### src/rtl/motor_plant.sv
// Plant model of the motorized door driven by the motor controller.
// Integrates motor_up/motor_dn drive into a bounded position counter, decodes
// the travel limit switches from that position, and latches a fault on
// illegal drive (both directions at once, or pushing into a limit too long).
//
// Ports:
//   clk        clock, all state updates on the rising edge
//   rst        asynchronous active-high reset
//   motor_up   drive upward command
//   motor_dn   drive downward command
//   fault_clr  single-cycle request to leave FAULT (needs both commands low)
//   up_limit   high when position == TRAVEL
//   dn_limit   high when position == 0
//   position   current position, 0..TRAVEL
//   moving     high while rising or falling
//   fault      high while in FAULT
//   fault_code 0 none, 1 conflicting commands, 2 limit overrun
module motor_plant #(
  parameter int unsigned PW          = 8,
  parameter int unsigned TRAVEL      = 16,
  parameter int unsigned STEP_DIV    = 1,
  parameter int unsigned INIT_POS    = 0,
  parameter int unsigned OVERRUN_MAX = 4
) (
  input  logic          clk,
  input  logic          rst,
  input  logic          motor_up,
  input  logic          motor_dn,
  input  logic          fault_clr,
  output logic          up_limit,
  output logic          dn_limit,
  output logic [PW-1:0] position,
  output logic          moving,
  output logic          fault,
  output logic [1:0]    fault_code
);

  // Counters are sized to hold at most STEP_DIV-1 / OVERRUN_MAX-1; keep >= 1 bit.
  localparam int unsigned DW = (STEP_DIV > 1) ? $clog2(STEP_DIV) : 1;
  localparam int unsigned OW = (OVERRUN_MAX > 1) ? $clog2(OVERRUN_MAX) : 1;

  localparam logic [PW-1:0] PosTop  = PW'(TRAVEL);
  localparam logic [PW-1:0] PosInit = PW'(INIT_POS);
  localparam logic [DW-1:0] DivLast = DW'(STEP_DIV - 1);
  localparam logic [OW-1:0] OvrLast = OW'(OVERRUN_MAX - 1);

  localparam logic [1:0] CodeNone     = 2'd0;
  localparam logic [1:0] CodeConflict = 2'd1;
  localparam logic [1:0] CodeOverrun  = 2'd2;

  typedef enum logic [1:0] {StIdle, StRising, StFalling, StFault} state_e;

  state_e        state_q, state_d;
  logic [PW-1:0] pos_q, pos_d;
  logic [DW-1:0] div_q, div_d;
  logic [OW-1:0] ovr_q, ovr_d;
  logic [1:0]    code_q, code_d;

  logic          conflict;
  logic          at_top;
  logic          at_bot;
  logic          push_limit;
  logic [PW-1:0] pos_inc;
  logic [PW-1:0] pos_dec;

  assign conflict   = motor_up & motor_dn;
  assign at_top     = (pos_q == PosTop);
  assign at_bot     = (pos_q == '0);
  assign push_limit = (motor_up & at_top) | (motor_dn & at_bot);
  assign pos_inc    = pos_q + 1'b1;
  assign pos_dec    = pos_q - 1'b1;

  always_comb begin
    state_d = state_q;
    pos_d   = pos_q;
    div_d   = div_q;
    ovr_d   = ovr_q;
    code_d  = code_q;

    unique case (state_q)
      StIdle: begin
        if (conflict) begin
          state_d = StFault;
          code_d  = CodeConflict;
          ovr_d   = '0;
        end else if (push_limit) begin
          if (ovr_q == OvrLast) begin
            state_d = StFault;
            code_d  = CodeOverrun;
            ovr_d   = '0;
          end else begin
            ovr_d = ovr_q + 1'b1;
          end
        end else begin
          ovr_d = '0;
          if (motor_up && !at_top) begin
            state_d = StRising;
            div_d   = '0;
          end else if (motor_dn && !at_bot) begin
            state_d = StFalling;
            div_d   = '0;
          end
        end
      end

      StRising: begin
        if (conflict) begin
          // Position and prescaler freeze where they are.
          state_d = StFault;
          code_d  = CodeConflict;
        end else if (!motor_up) begin
          // Covers both release and reversal request; reversal starts next edge.
          state_d = StIdle;
          div_d   = '0;
        end else if (div_q == DivLast) begin
          div_d = '0;
          pos_d = pos_inc;
          if (pos_inc == PosTop) state_d = StIdle;
        end else begin
          div_d = div_q + 1'b1;
        end
      end

      StFalling: begin
        if (conflict) begin
          state_d = StFault;
          code_d  = CodeConflict;
        end else if (!motor_dn) begin
          state_d = StIdle;
          div_d   = '0;
        end else if (div_q == DivLast) begin
          div_d = '0;
          pos_d = pos_dec;
          if (pos_dec == '0) state_d = StIdle;
        end else begin
          div_d = div_q + 1'b1;
        end
      end

      StFault: begin
        if (fault_clr && !motor_up && !motor_dn) begin
          state_d = StIdle;
          code_d  = CodeNone;
          ovr_d   = '0;
        end
      end

      default: state_d = StIdle;
    endcase
  end

  always_ff @(posedge clk or posedge rst) begin
    if (rst) begin
      state_q <= StIdle;
      pos_q   <= PosInit;
      div_q   <= '0;
      ovr_q   <= '0;
      code_q  <= CodeNone;
    end else begin
      state_q <= state_d;
      pos_q   <= pos_d;
      div_q   <= div_d;
      ovr_q   <= ovr_d;
      code_q  <= code_d;
    end
  end

  // Limits decode straight from the position register, so they move only on
  // the edge where position changes.
  assign up_limit   = at_top;
  assign dn_limit   = at_bot;
  assign position   = pos_q;
  assign moving     = (state_q == StRising) || (state_q == StFalling);
  assign fault      = (state_q == StFault);
  assign fault_code = code_q;

endmodule

### config.mk
export PLATFORM = ihp-sg13g2
export DESIGN_NAME = motor_plant
export DESIGN_NICKNAME = d
export VERILOG_FILES = /design/src/rtl/motor_plant.sv
export SDC_FILE = /design/constraint.sdc
export NUM_CORES = 1
export LEC_CHECK = 0
export BUFFER_PORTS_ARGS = -buffer_cell sg13g2_buf_4
export CAP_MARGIN = 15
export CORE_ASPECT_RATIO = 1.2
export CORE_MARGIN = 24
export CORE_UTILIZATION = 25
export CTS_CLUSTER_SIZE = 5
export DETAILED_ROUTE_END_ITERATION = 12
export GPL_ROUTABILITY_DRIVEN = 1
export PLACE_DENSITY = 0.5
export SLEW_MARGIN = 20
export SYNTH_ARGS = -nofsm -noshare
export SYNTH_HDL_FRONTEND = slang
export SYNTH_SLANG_ARGS = --single-unit
export TNS_END_PERCENT = 30
### constraint.sdc
create_clock -name clk -period 0.9 [get_ports clk]
set_input_delay 0 -clock clk [delete_from_list [all_inputs] [get_ports clk]]
set_output_delay 0 -clock clk [all_outputs]
set_load 0.05 [all_outputs]
==> results of run 1 <==
## area by class of cell
class | count | area (sq um)
timing repair buffer | 78 | 766
multi-input combinational | 97 | 1100
sequential | 14 | 704
fill | 486 | 4450
inverter | 6 | 34.5
clock buffer | 4 | 50.8
## sequential cells by signal (all words and copies together) (netlist names)
register    cells
fault_code      2
ovr_q           2
position        8
state_q         2
## path summary, 6_finish.rpt
kind / startpoint / endpoint / slack, ps / depth (start not counted)
worst max register to register: position[0]$_DFFE_PP0P_ / state_q[0]$_DFFE_PP0P_ / -120 / 5
max in group asynchronous: rst / position[6]$_DFFE_PP0P_ / 560 / 3
worst min-delay path: motor_up / state_q[0]$_DFFE_PP0P_ / 80 / 3
worst min register to register: fault_code[0]$_DFFE_PP0P_ / fault_code[0]$_DFFE_PP0P_ / 310 / 2
worst max-delay path: position[0]$_DFFE_PP0P_ / state_q[0]$_DFFE_PP0P_ / -120 / 5
min in group asynchronous: rst / ovr_q[1]$_DFFE_PP0P_ / 130 / 2
## synthesized netlist by cell type
| library cell | instances | area share |
|---|---|---|
| a21o_1 | 1 | 0.0069 |
| a21oi_1 | 8 | 0.039 |
| a221oi_1 | 2 | 0.016 |
| a22oi_1 | 1 | 0.0059 |
| and2_1 | 6 | 0.029 |
| and3_1 | 1 | 0.0069 |
| and4_2 | 1 | 0.0088 |
| buf_8 | 4 | 0.051 |
| dfrbpq_1 | 14 | 0.37 |
| inv_1 | 6 | 0.018 |
| mux2_1 | 4 | 0.039 |
| nand2_1 | 13 | 0.051 |
| nand2b_1 | 6 | 0.029 |
| nand2b_2 | 1 | 0.0079 |
| nand3_1 | 6 | 0.029 |
| nand3b_1 | 1 | 0.0069 |
| nand4_1 | 6 | 0.035 |
| nor2_1 | 10 | 0.039 |
| nor2_2 | 2 | 0.012 |
| nor2b_1 | 3 | 0.015 |
| nor3_1 | 1 | 0.0049 |
| nor3_2 | 1 | 0.0088 |
| nor4_1 | 1 | 0.0059 |
| nor4_2 | 3 | 0.035 |
| o21ai_1 | 7 | 0.034 |
| or2_1 | 1 | 0.0049 |
| or3_2 | 1 | 0.0079 |
| or4_1 | 1 | 0.0079 |
| xnor2_1 | 2 | 0.016 |
| xor2_1 | 7 | 0.055 |
## worst max-delay path, stage by stage, from the launching register on
cell	delay [ps]
dfrbpq_2	200
nor4_2	160
and2_1	140
nand4_1	150
and2_1	110
a221oi_1	110
## through the flow
step / setup slack [ps] / cells / utilization / area, sq um / power, mW
finish: -119 / 199 / 0.373 / 2650 / 3.84
global route: -194 / 199 / 0.373 / 2650 / 4.09
CTS: -119 / 197 / 0.365 / 2590 / 3.80
detailed placement: -115 / 184 / 0.340 / 2410 / 3.39
global placement: -133 / 184 / 0.340 / 2410 / 3.38
floorplan: -167 / 121 / - / 1860 / 2.68
## power breakdown
| group | switching (mW) | internal, mW |
|---|---|---|
| registers | 0.171 | 1.22 |
| logic | 1.18 | 0.990 |
| clock network | 0.142 | 0.136 |
| total | 1.49 | 2.35 |
## logic make-up (layout without fill, tap and decap cells)
family	count (synthesis)	count (layout)	share of synthesized area
and+or+nand+nor	65	65	0.347
muxes	4	4	0.0393
AOI/OAI and AO/OA	19	19	0.102
DFF	14	14	0.372
buffers and inverters	10	88	0.0688
xor gates and xnor gates	9	9	0.0708
## metal layers
layer	wire [um]	share of wire	vias to the layer above
Metal5	0	0	-
Metal4	89	0.021	0
Metal3	1770	0.41	18
Metal2	2440	0.57	462
Metal1	-	-	589
## repair_timing
action / CTS / global route
setup buffers: 9 / 2
endpoints found under the setup margin: 17 / 18
hold buffers: 0 / 0
pin swaps: 9 / 17
resized for setup: 14 / 14
==> flow_summary_export.csv, run 1 <==
group,metric,value,unit
clock_network,cts-buffers-inserted,3,
global_routing,grt_pass1_vias,1103,
clock_network,cts.sinks,14,
critical_path,end_kind,"flip-flop",
global_routing,grt_pass1_wl,6750,um
global_routing,grt_busiest_layer,"Metal2",
final_layout,nNetsFinal,205,
timing,fin_crit_sh,1.13,
clock_network,htreeDepth,1,
timing,finalSetupViolCount,15,
final_layout,syn_to_final_growth,43.7,%
synthesis,ys_warn_count,1,
timing,drv_fanout,0,
synthesis,ys_types,30,
power_and_ir_drop,irDropWorstVdd,20.7,mV
final_layout,drive_above_1_share,0.352,
drt,vias,1069,
placement,place_hpwl,3430,um
timing,slew_violations,0,
die,fp.dieW,126,um
power_and_ir_drop,leakage,287,nW
critical_path,critPathLaunchType,"flip-flop",
global_routing,metal3_usage,0.0513,
global_routing,grt_start_max_net_pins,9,
synthesis,ys_ff_latch,14,
synthesis,syn_nets,126,
final_layout,final_cell_mix,"buf_1, buf_4, buf_2, nand2_1, dfrbpq_2",
timing,rsz0062_at_grt,"true",
final_layout,final_common_cell,"buf_1",
timing,fin_setup_tns,-1100,ps
timing,max_freq,982,MHz
drt,dr.pass1.iters,4,
die,ios,19,
drt,vias_per_cell,5.37,
timing,setup_ws,-119,ps
clock_network,clock_latency,180,ps
global_routing,use_metal4,0,
timing,slew_headroom,0.901,
clock_network,cts_tree,"built",
synthesis,netlist_area,1850,sq um
flow_run,drv_cap,0,
critical_path,cp.arrival,1060,ps
status,violations,"setup timing",
power_and_ir_drop,power_density,1450,nW/um^2
synthesis,ys_seq_area_frac,0.372,
timing,hold_slack,84.7,ps
drt,finalWirelength,4300,um
synthesis,synth_cells,121,
die,tap_cells,0,
die,core_area,7100,sq um
drt,first_iter_violations,33,
die,rows,24,
global_routing,antenna_found_initial,0,
clock_network,path_clk_slew,50,ps
synthesis,syn_avg_cell_area,15.2,sq um
die,die_area,18000,sq um
die,die_h,142,um
drt,drcViolationCount,0,
drt,drtAntennaViolNets,0,
placement,port_buffers,18,
timing,finalHoldViolCount,0,
clock_network,cts_max_path_buffers,2,
timing,finalCriticalPeriod,1020,ps
critical_path,worstPathRequired,950,ps
min_path,min_path_type,"in2reg",
critical_path,crit_fanout,4,
placement,gp_congestion,0.485,
die,initial_core_util,0.260,
global_routing,grt_overflow_total,0,
critical_path,crit_type,"reg2reg",
timing,finalClockSkew,3.32,ps
drt,routedWlPerCell,21.6,um
timing,tightest_slew,248,ps
status,status,"finished, violations left",
clock_network,root_buffer,"buf_4",
final_layout,diodes,0,
global_routing,grt_use_total,0.0338,
global_routing,gr-usage-metal2,0.0885,
No activity file was read; power rests on OpenSTA's default activity.
==> run 2, diff against run 1 <==
- PLACE_DENSITY: 0.5 -> 0.48
- clock period: 0.9 -> 1.2 ns (I/O delays scaled with it)
==> flow_summary_export.csv, run 2 (same netlist as run 1, synthesis figures left out) <==
group,metric,value,unit
drt,dr.pass1.iters,4,
power_and_ir_drop,power_density,1150,nW/um^2
drt,drtAntennaViolNets,0,
critical_path,rr_startpoint,"state_q[1]$_DFFE_PP0P_",
timing,slew_headroom,0.913,
drt,finalWirelength,3700,um
critical_path,crit_type,"reg2reg",
die,ios,19,
placement,gp_congestion,0.481,
clock_network,cts.sinks,14,
critical_path,critPathLaunchType,"flip-flop",
final_layout,finalInstanceArea,2170,sq um
final_layout,final_cell_mix,"buf_4, nand2_1, buf_1, dfrbpq_1, nor2_1",
timing,finalCriticalPeriod,1110,ps
placement,port_buffers,18,
timing,slew_violations,0,
critical_path,cp.arrival,1170,ps
drt,drcViolationCount,0,
timing,finalSetupViolCount,0,
timing,tightest_slew,219,ps
final_layout,diodes,0,
timing,fin_setup_tns,0,ps
placement,placed_cell_area,2120,sq um
global_routing,antenna_found_initial,0,
final_layout,nFillCells,490,
critical_path,end_kind,"flip-flop",
drt,first_iter_violations,48,
status,status,"finished clean",
power_and_ir_drop,p_sw_frac,0.404,
power_and_ir_drop,irDropWorstVdd,8.93,mV
timing,drv_fanout,0,
global_routing,grt_start_max_net_pins,9,
global_routing,grt_use_total,0.0296,
drt,routedWlPerCell,24.2,um
clock_network,clock_latency,180,ps
timing,fin_crit_sh,0.923,
clock_network,htreeDepth,1,
timing,rsz0062_at_grt,"false",
clock_network,root_buffer,"buf_4",
timing,max_freq,903,MHz
die,tap_cells,0,
clock_network,cts_tree,"built",
clock_network,path_clk_slew,50,ps
critical_path,worstPathRequired,1260,ps
clock_network,ctsHoldBuffers,0,
timing,finalHoldViolCount,0,
power_and_ir_drop,combPwrFrac,0.491,
clock_network,cts-buffers-inserted,3,
clock_network,cts_setup_buffers,0,
power_and_ir_drop,internal_power,1.49,mW
min_path,min_path_type,"in2reg",
power_and_ir_drop,clockPowerShare,0.083,
placement,place_hpwl,3060,um
final_layout,syn_to_final_growth,17.8,%
drt,dr_wl_metal4,127,um
critical_path,crit_fanout,8,
placement,place_inst,149,
drt,wirelength_metal2,1930,um
global_routing,grt_overflow_total,0,
drt,vias_per_cell,6.20,
die,core_area,7100,sq um
drt,wl_metal3,1640,um
die,initial_core_util,0.260,
die,fp.dieW,126,um
die,die_h,142,um
critical_path,worstSetupEndpoint,"position[7]$_DFFE_PP0P_",
global_routing,grt_pass1_wl,5960,um
drt,vias,949,
power_and_ir_drop,power.total,2.51,mW
final_layout,final_common_cell,"buf_4",
power_and_ir_drop,seqPwrFrac,0.426,
critical_path,reg2reg_slack,90,ps
die,rows,24,
critical_path,r2r_cells,5,
critical_path,r2r_end,"position[7]$_DFFE_PP0P_",
timing,finalClockSkew,1.96,ps
critical_path,worstSetupStartpoint,"state_q[1]$_DFFE_PP0P_",
power_and_ir_drop,net-switching-power,1.01,mW
final_layout,drive_above_1_share,0.229,
die,die_area,18000,sq um
clock_network,cts_max_path_buffers,2,
global_routing,grt_pass1_vias,973,
final_layout,nNetsFinal,159,
power_and_ir_drop,leakage,315,nW
flow_run,drv_cap,0,
final_layout,stdcell_count,153,
final_layout,largest_register_ffs,8,
clock_network,cts_resized,0,
run 2: cell type report:
class,instances,area [sq um],area share
flip-flops and latches,14,691,0.318
multi-input cells,97,1030,0.475
clock buffers,4,50.8,0.0234
inverters,6,32.7,0.0150
repair buffers,32,367,0.169
run 2: power by group through the flow:
stage / clock network (mW) / logic, mW / registers, mW
CTS: 0.215 / 1.25 / 1.07
finish: 0.208 / 1.23 / 1.07
detailed placement: 0 / 1.25 / 1.08
global placement: 0 / 1.26 / 1.07
global route: 0.232 / 1.35 / 1.09
floorplan: 0 / 0.720 / 1.27
run 2: layer usage:
metal   vias to the layer above  GRT usage  share of wire
Metal4                        0          0          0.034
Metal5                        -          0              0
Metal1                      499          -              -
Metal2                      420     0.0735           0.52
Metal3                       30     0.0479           0.44
run 2: per-stage QoR:
step                       util  hold WS [ps]  setup WS [ps]
final                     0.306          74.4           93.0
after global routing      0.306          83.9           2.67
after CTS                 0.306          69.6            110
after detailed placement  0.299           267            129
after global placement    0.299           267            104
after floorplan               -           160           20.7
run 2: worst max-delay path, cell delays in order (launching register included):
cell and delay, ps:
dfrbpq_1 290, nor2b_1 230, nand3_1 140, mux2_1 140, nor2_1 70, xor2_1 100
run 2: how the worst min path moves through the flow:
stage | from | to | slack (ps) | cells past startpoint
2_1_floorplan | motor_up | state_q[0]$_DFFE_PP0P_ | 160 | 2
3_3_place_gp | motor_up | state_q[0]$_DFFE_PP0P_ | 270 | 3
3_5_place_dp | motor_up | state_q[0]$_DFFE_PP0P_ | 270 | 3
4_1_cts | motor_up | state_q[0]$_DFFE_PP0P_ | 70 | 3
5_1_grt | motor_up | state_q[0]$_DFFE_PP0P_ | 80 | 3
6_report | motor_up | state_q[0]$_DFFE_PP0P_ | 70 | 3
==> run 3, diff against run 2 <==
- CORE_ASPECT_RATIO: 1.2 -> not set
- SLEW_MARGIN: 20 -> 25
==> flow_summary_export.csv, run 3 (same netlist as run 1, synthesis figures left out) <==
group,metric,value,unit
status,status,"finished clean",
drt,wirelength_metal2,2050,um
clock_network,cts_tree,"built",
clock_network,cts.sinks,14,
timing,finalHoldViolCount,0,
global_routing,grt_start_max_net_pins,9,
drt,dr_wl_metal4,44,um
critical_path,end_kind,"flip-flop",
final_layout,nNetsFinal,161,
die,core_area,7110,sq um
die,die_area,17900,sq um
final_layout,final_cell_mix,"buf_4, buf_1, nand2_1, nor2_1, dfrbpq_1",
final_layout,multiInputGateArea,1040,sq um
drt,finalWirelength,3780,um
critical_path,cp.arrival,1150,ps
final_layout,syn_to_final_growth,18.8,%
clock_network,clock_latency,180,ps
drt,vias_per_cell,6.05,
placement,gp_congestion,0.485,
global_routing,grt_pass1_wl,6030,um
global_routing,grt_overflow_total,0,
die,rows,22,
drt,dr.pass1.iters,4,
final_layout,final_common_cell,"buf_4",
clock_network,ctsHoldBuffers,0,
drt,first_iter_violations,46,
timing,finalSetupViolCount,0,
power_and_ir_drop,irDropWorstVdd,10.9,mV
min_path,min_path_type,"in2reg",
clock_network,htreeDepth,1,
global_routing,grt_pass1_vias,987,
drt,drtAntennaViolNets,0,
final_layout,register_area,693,sq um
final_layout,drive_above_1_share,0.232,
power_and_ir_drop,power_density,1150,nW/um^2
die,fp.dieW,134,um
final_layout,finalInstanceArea,2190,sq um
timing,fin_crit_sh,0.913,
critical_path,critPathLaunchType,"flip-flop",
critical_path,crit_type,"reg2reg",
clock_network,path_clk_slew,50,ps
global_routing,antenna_found_initial,0,
die,initial_core_util,0.260,
drt,routedWlPerCell,24.4,um
placement,place_hpwl,3090,um
timing,fin_setup_tns,0,ps
critical_path,crit_fanout,5,
timing,slew_headroom,0.913,
timing,tightest_slew,218,ps
placement,port_buffers,18,
die,tap_cells,0,
die,die_h,134,um
final_layout,nFillCells,496,
die,ios,19,
clock_network,cts_max_path_buffers,2,
final_layout,diodes,0,
final_layout,largest_register_ffs,8,
timing,max_freq,912,MHz
clock_network,root_buffer,"buf_4",
timing,slew_violations,0,
clock_network,cts-buffers-inserted,3,
placement,placed_cell_area,2110,sq um
drt,vias,938,
timing,finalClockSkew,3.82,ps
timing,drv_fanout,0,
global_routing,grt_use_total,0.0299,
timing,finalCriticalPeriod,1100,ps
power_and_ir_drop,leakage,314,nW
drt,wl_metal3,1690,um
drt,drcViolationCount,0,
flow_run,drv_cap,0,
critical_path,worstPathRequired,1260,ps
==> run 3: cell types whose count changed in the layout (fill, tap and decap cells not counted) <==
cell / delta
dfrbpq_2: +1
buf_1: +3
buf_2: -1
nor2b_1: -1
dfrbpq_1: -1
nor2b_2: +1
==> run 3: power breakdown <==
| group | total (mW) | switching (mW) | internal (mW) |
|---|---|---|---|
| registers | 1.09 | 0.191 | 0.897 |
| clock network | 0.208 | 0.106 | 0.102 |
| logic | 1.23 | 0.727 | 0.507 |
| total | 2.53 | 1.02 | 1.51 |
==> run 3: cell type report <==
class	count	area share
Timing Repair Buffer	34	0.173
Clock buffer	4	0.0232
Inverter	6	0.0149
Multi-Input combinational cell	97	0.473
Sequential cell	14	0.316
==> run 3: repair_timing <==
action / in CTS / in global routing
resized for setup: 0 / 2
endpoints found under the setup margin: 0 / 9
setup buffers: 0 / 3
==> run 3: metrics by stage <==
| stage | util | std cells | setup slack (ps) | power, mW | hold WS [ps] |
|---|---|---|---|---|---|
| 3_5_place_dp | 0.297 | 148 | 79.0 | 2.32 | 271 |
| 5_1_grt | 0.308 | 155 | -0.781 | 2.69 | 103 |
| 4_1_cts | 0.305 | 152 | 50.0 | 2.53 | 86.0 |
| 2_1_floorplan | - | 121 | 20.7 | 1.99 | 160 |
| 6_report | 0.308 | 155 | 104 | 2.53 | 101 |
| 3_3_place_gp | 0.297 | 148 | 106 | 2.31 | 272 |
==> run 3: critical path, cell delays in order (launching register included) <==
cell      delay [ps]
dfrbpq_1         260
and4_2           240
nand4_1          150
mux2_1           150
nor2_1            70
xor2_1           100
==> run 3: path summary, 6_finish.rpt <==
path                                            from                         to  slack [ps]  cells past startpoint
max in group asynchronous                        rst    position[3]$_DFFE_PP0P_         820                      3
min in group asynchronous                        rst     state_q[1]$_DFFE_PP0P_         170                      2
hold / removal                             fault_clr     state_q[1]$_DFFE_PP0P_         100                      4
hold reg to reg            fault_code[0]$_DFFE_PP0P_  fault_code[0]$_DFFE_PP0P_         310                      2
setup reg to reg             position[3]$_DFFE_PP0P_    position[7]$_DFFE_PP0P_         100                      5
setup / recovery             position[3]$_DFFE_PP0P_    position[7]$_DFFE_PP0P_         100                      5
==> run 3: routing by layer <==
layer | share of wire | track usage | up-vias
Metal3 | 0.45 | 0.0517 | 12
Metal4 | 0.012 | 0 | 0
Metal5 | 0 | 0 | -
Metal1 | - | - | 503
Metal2 | 0.54 | 0.0701 | 423
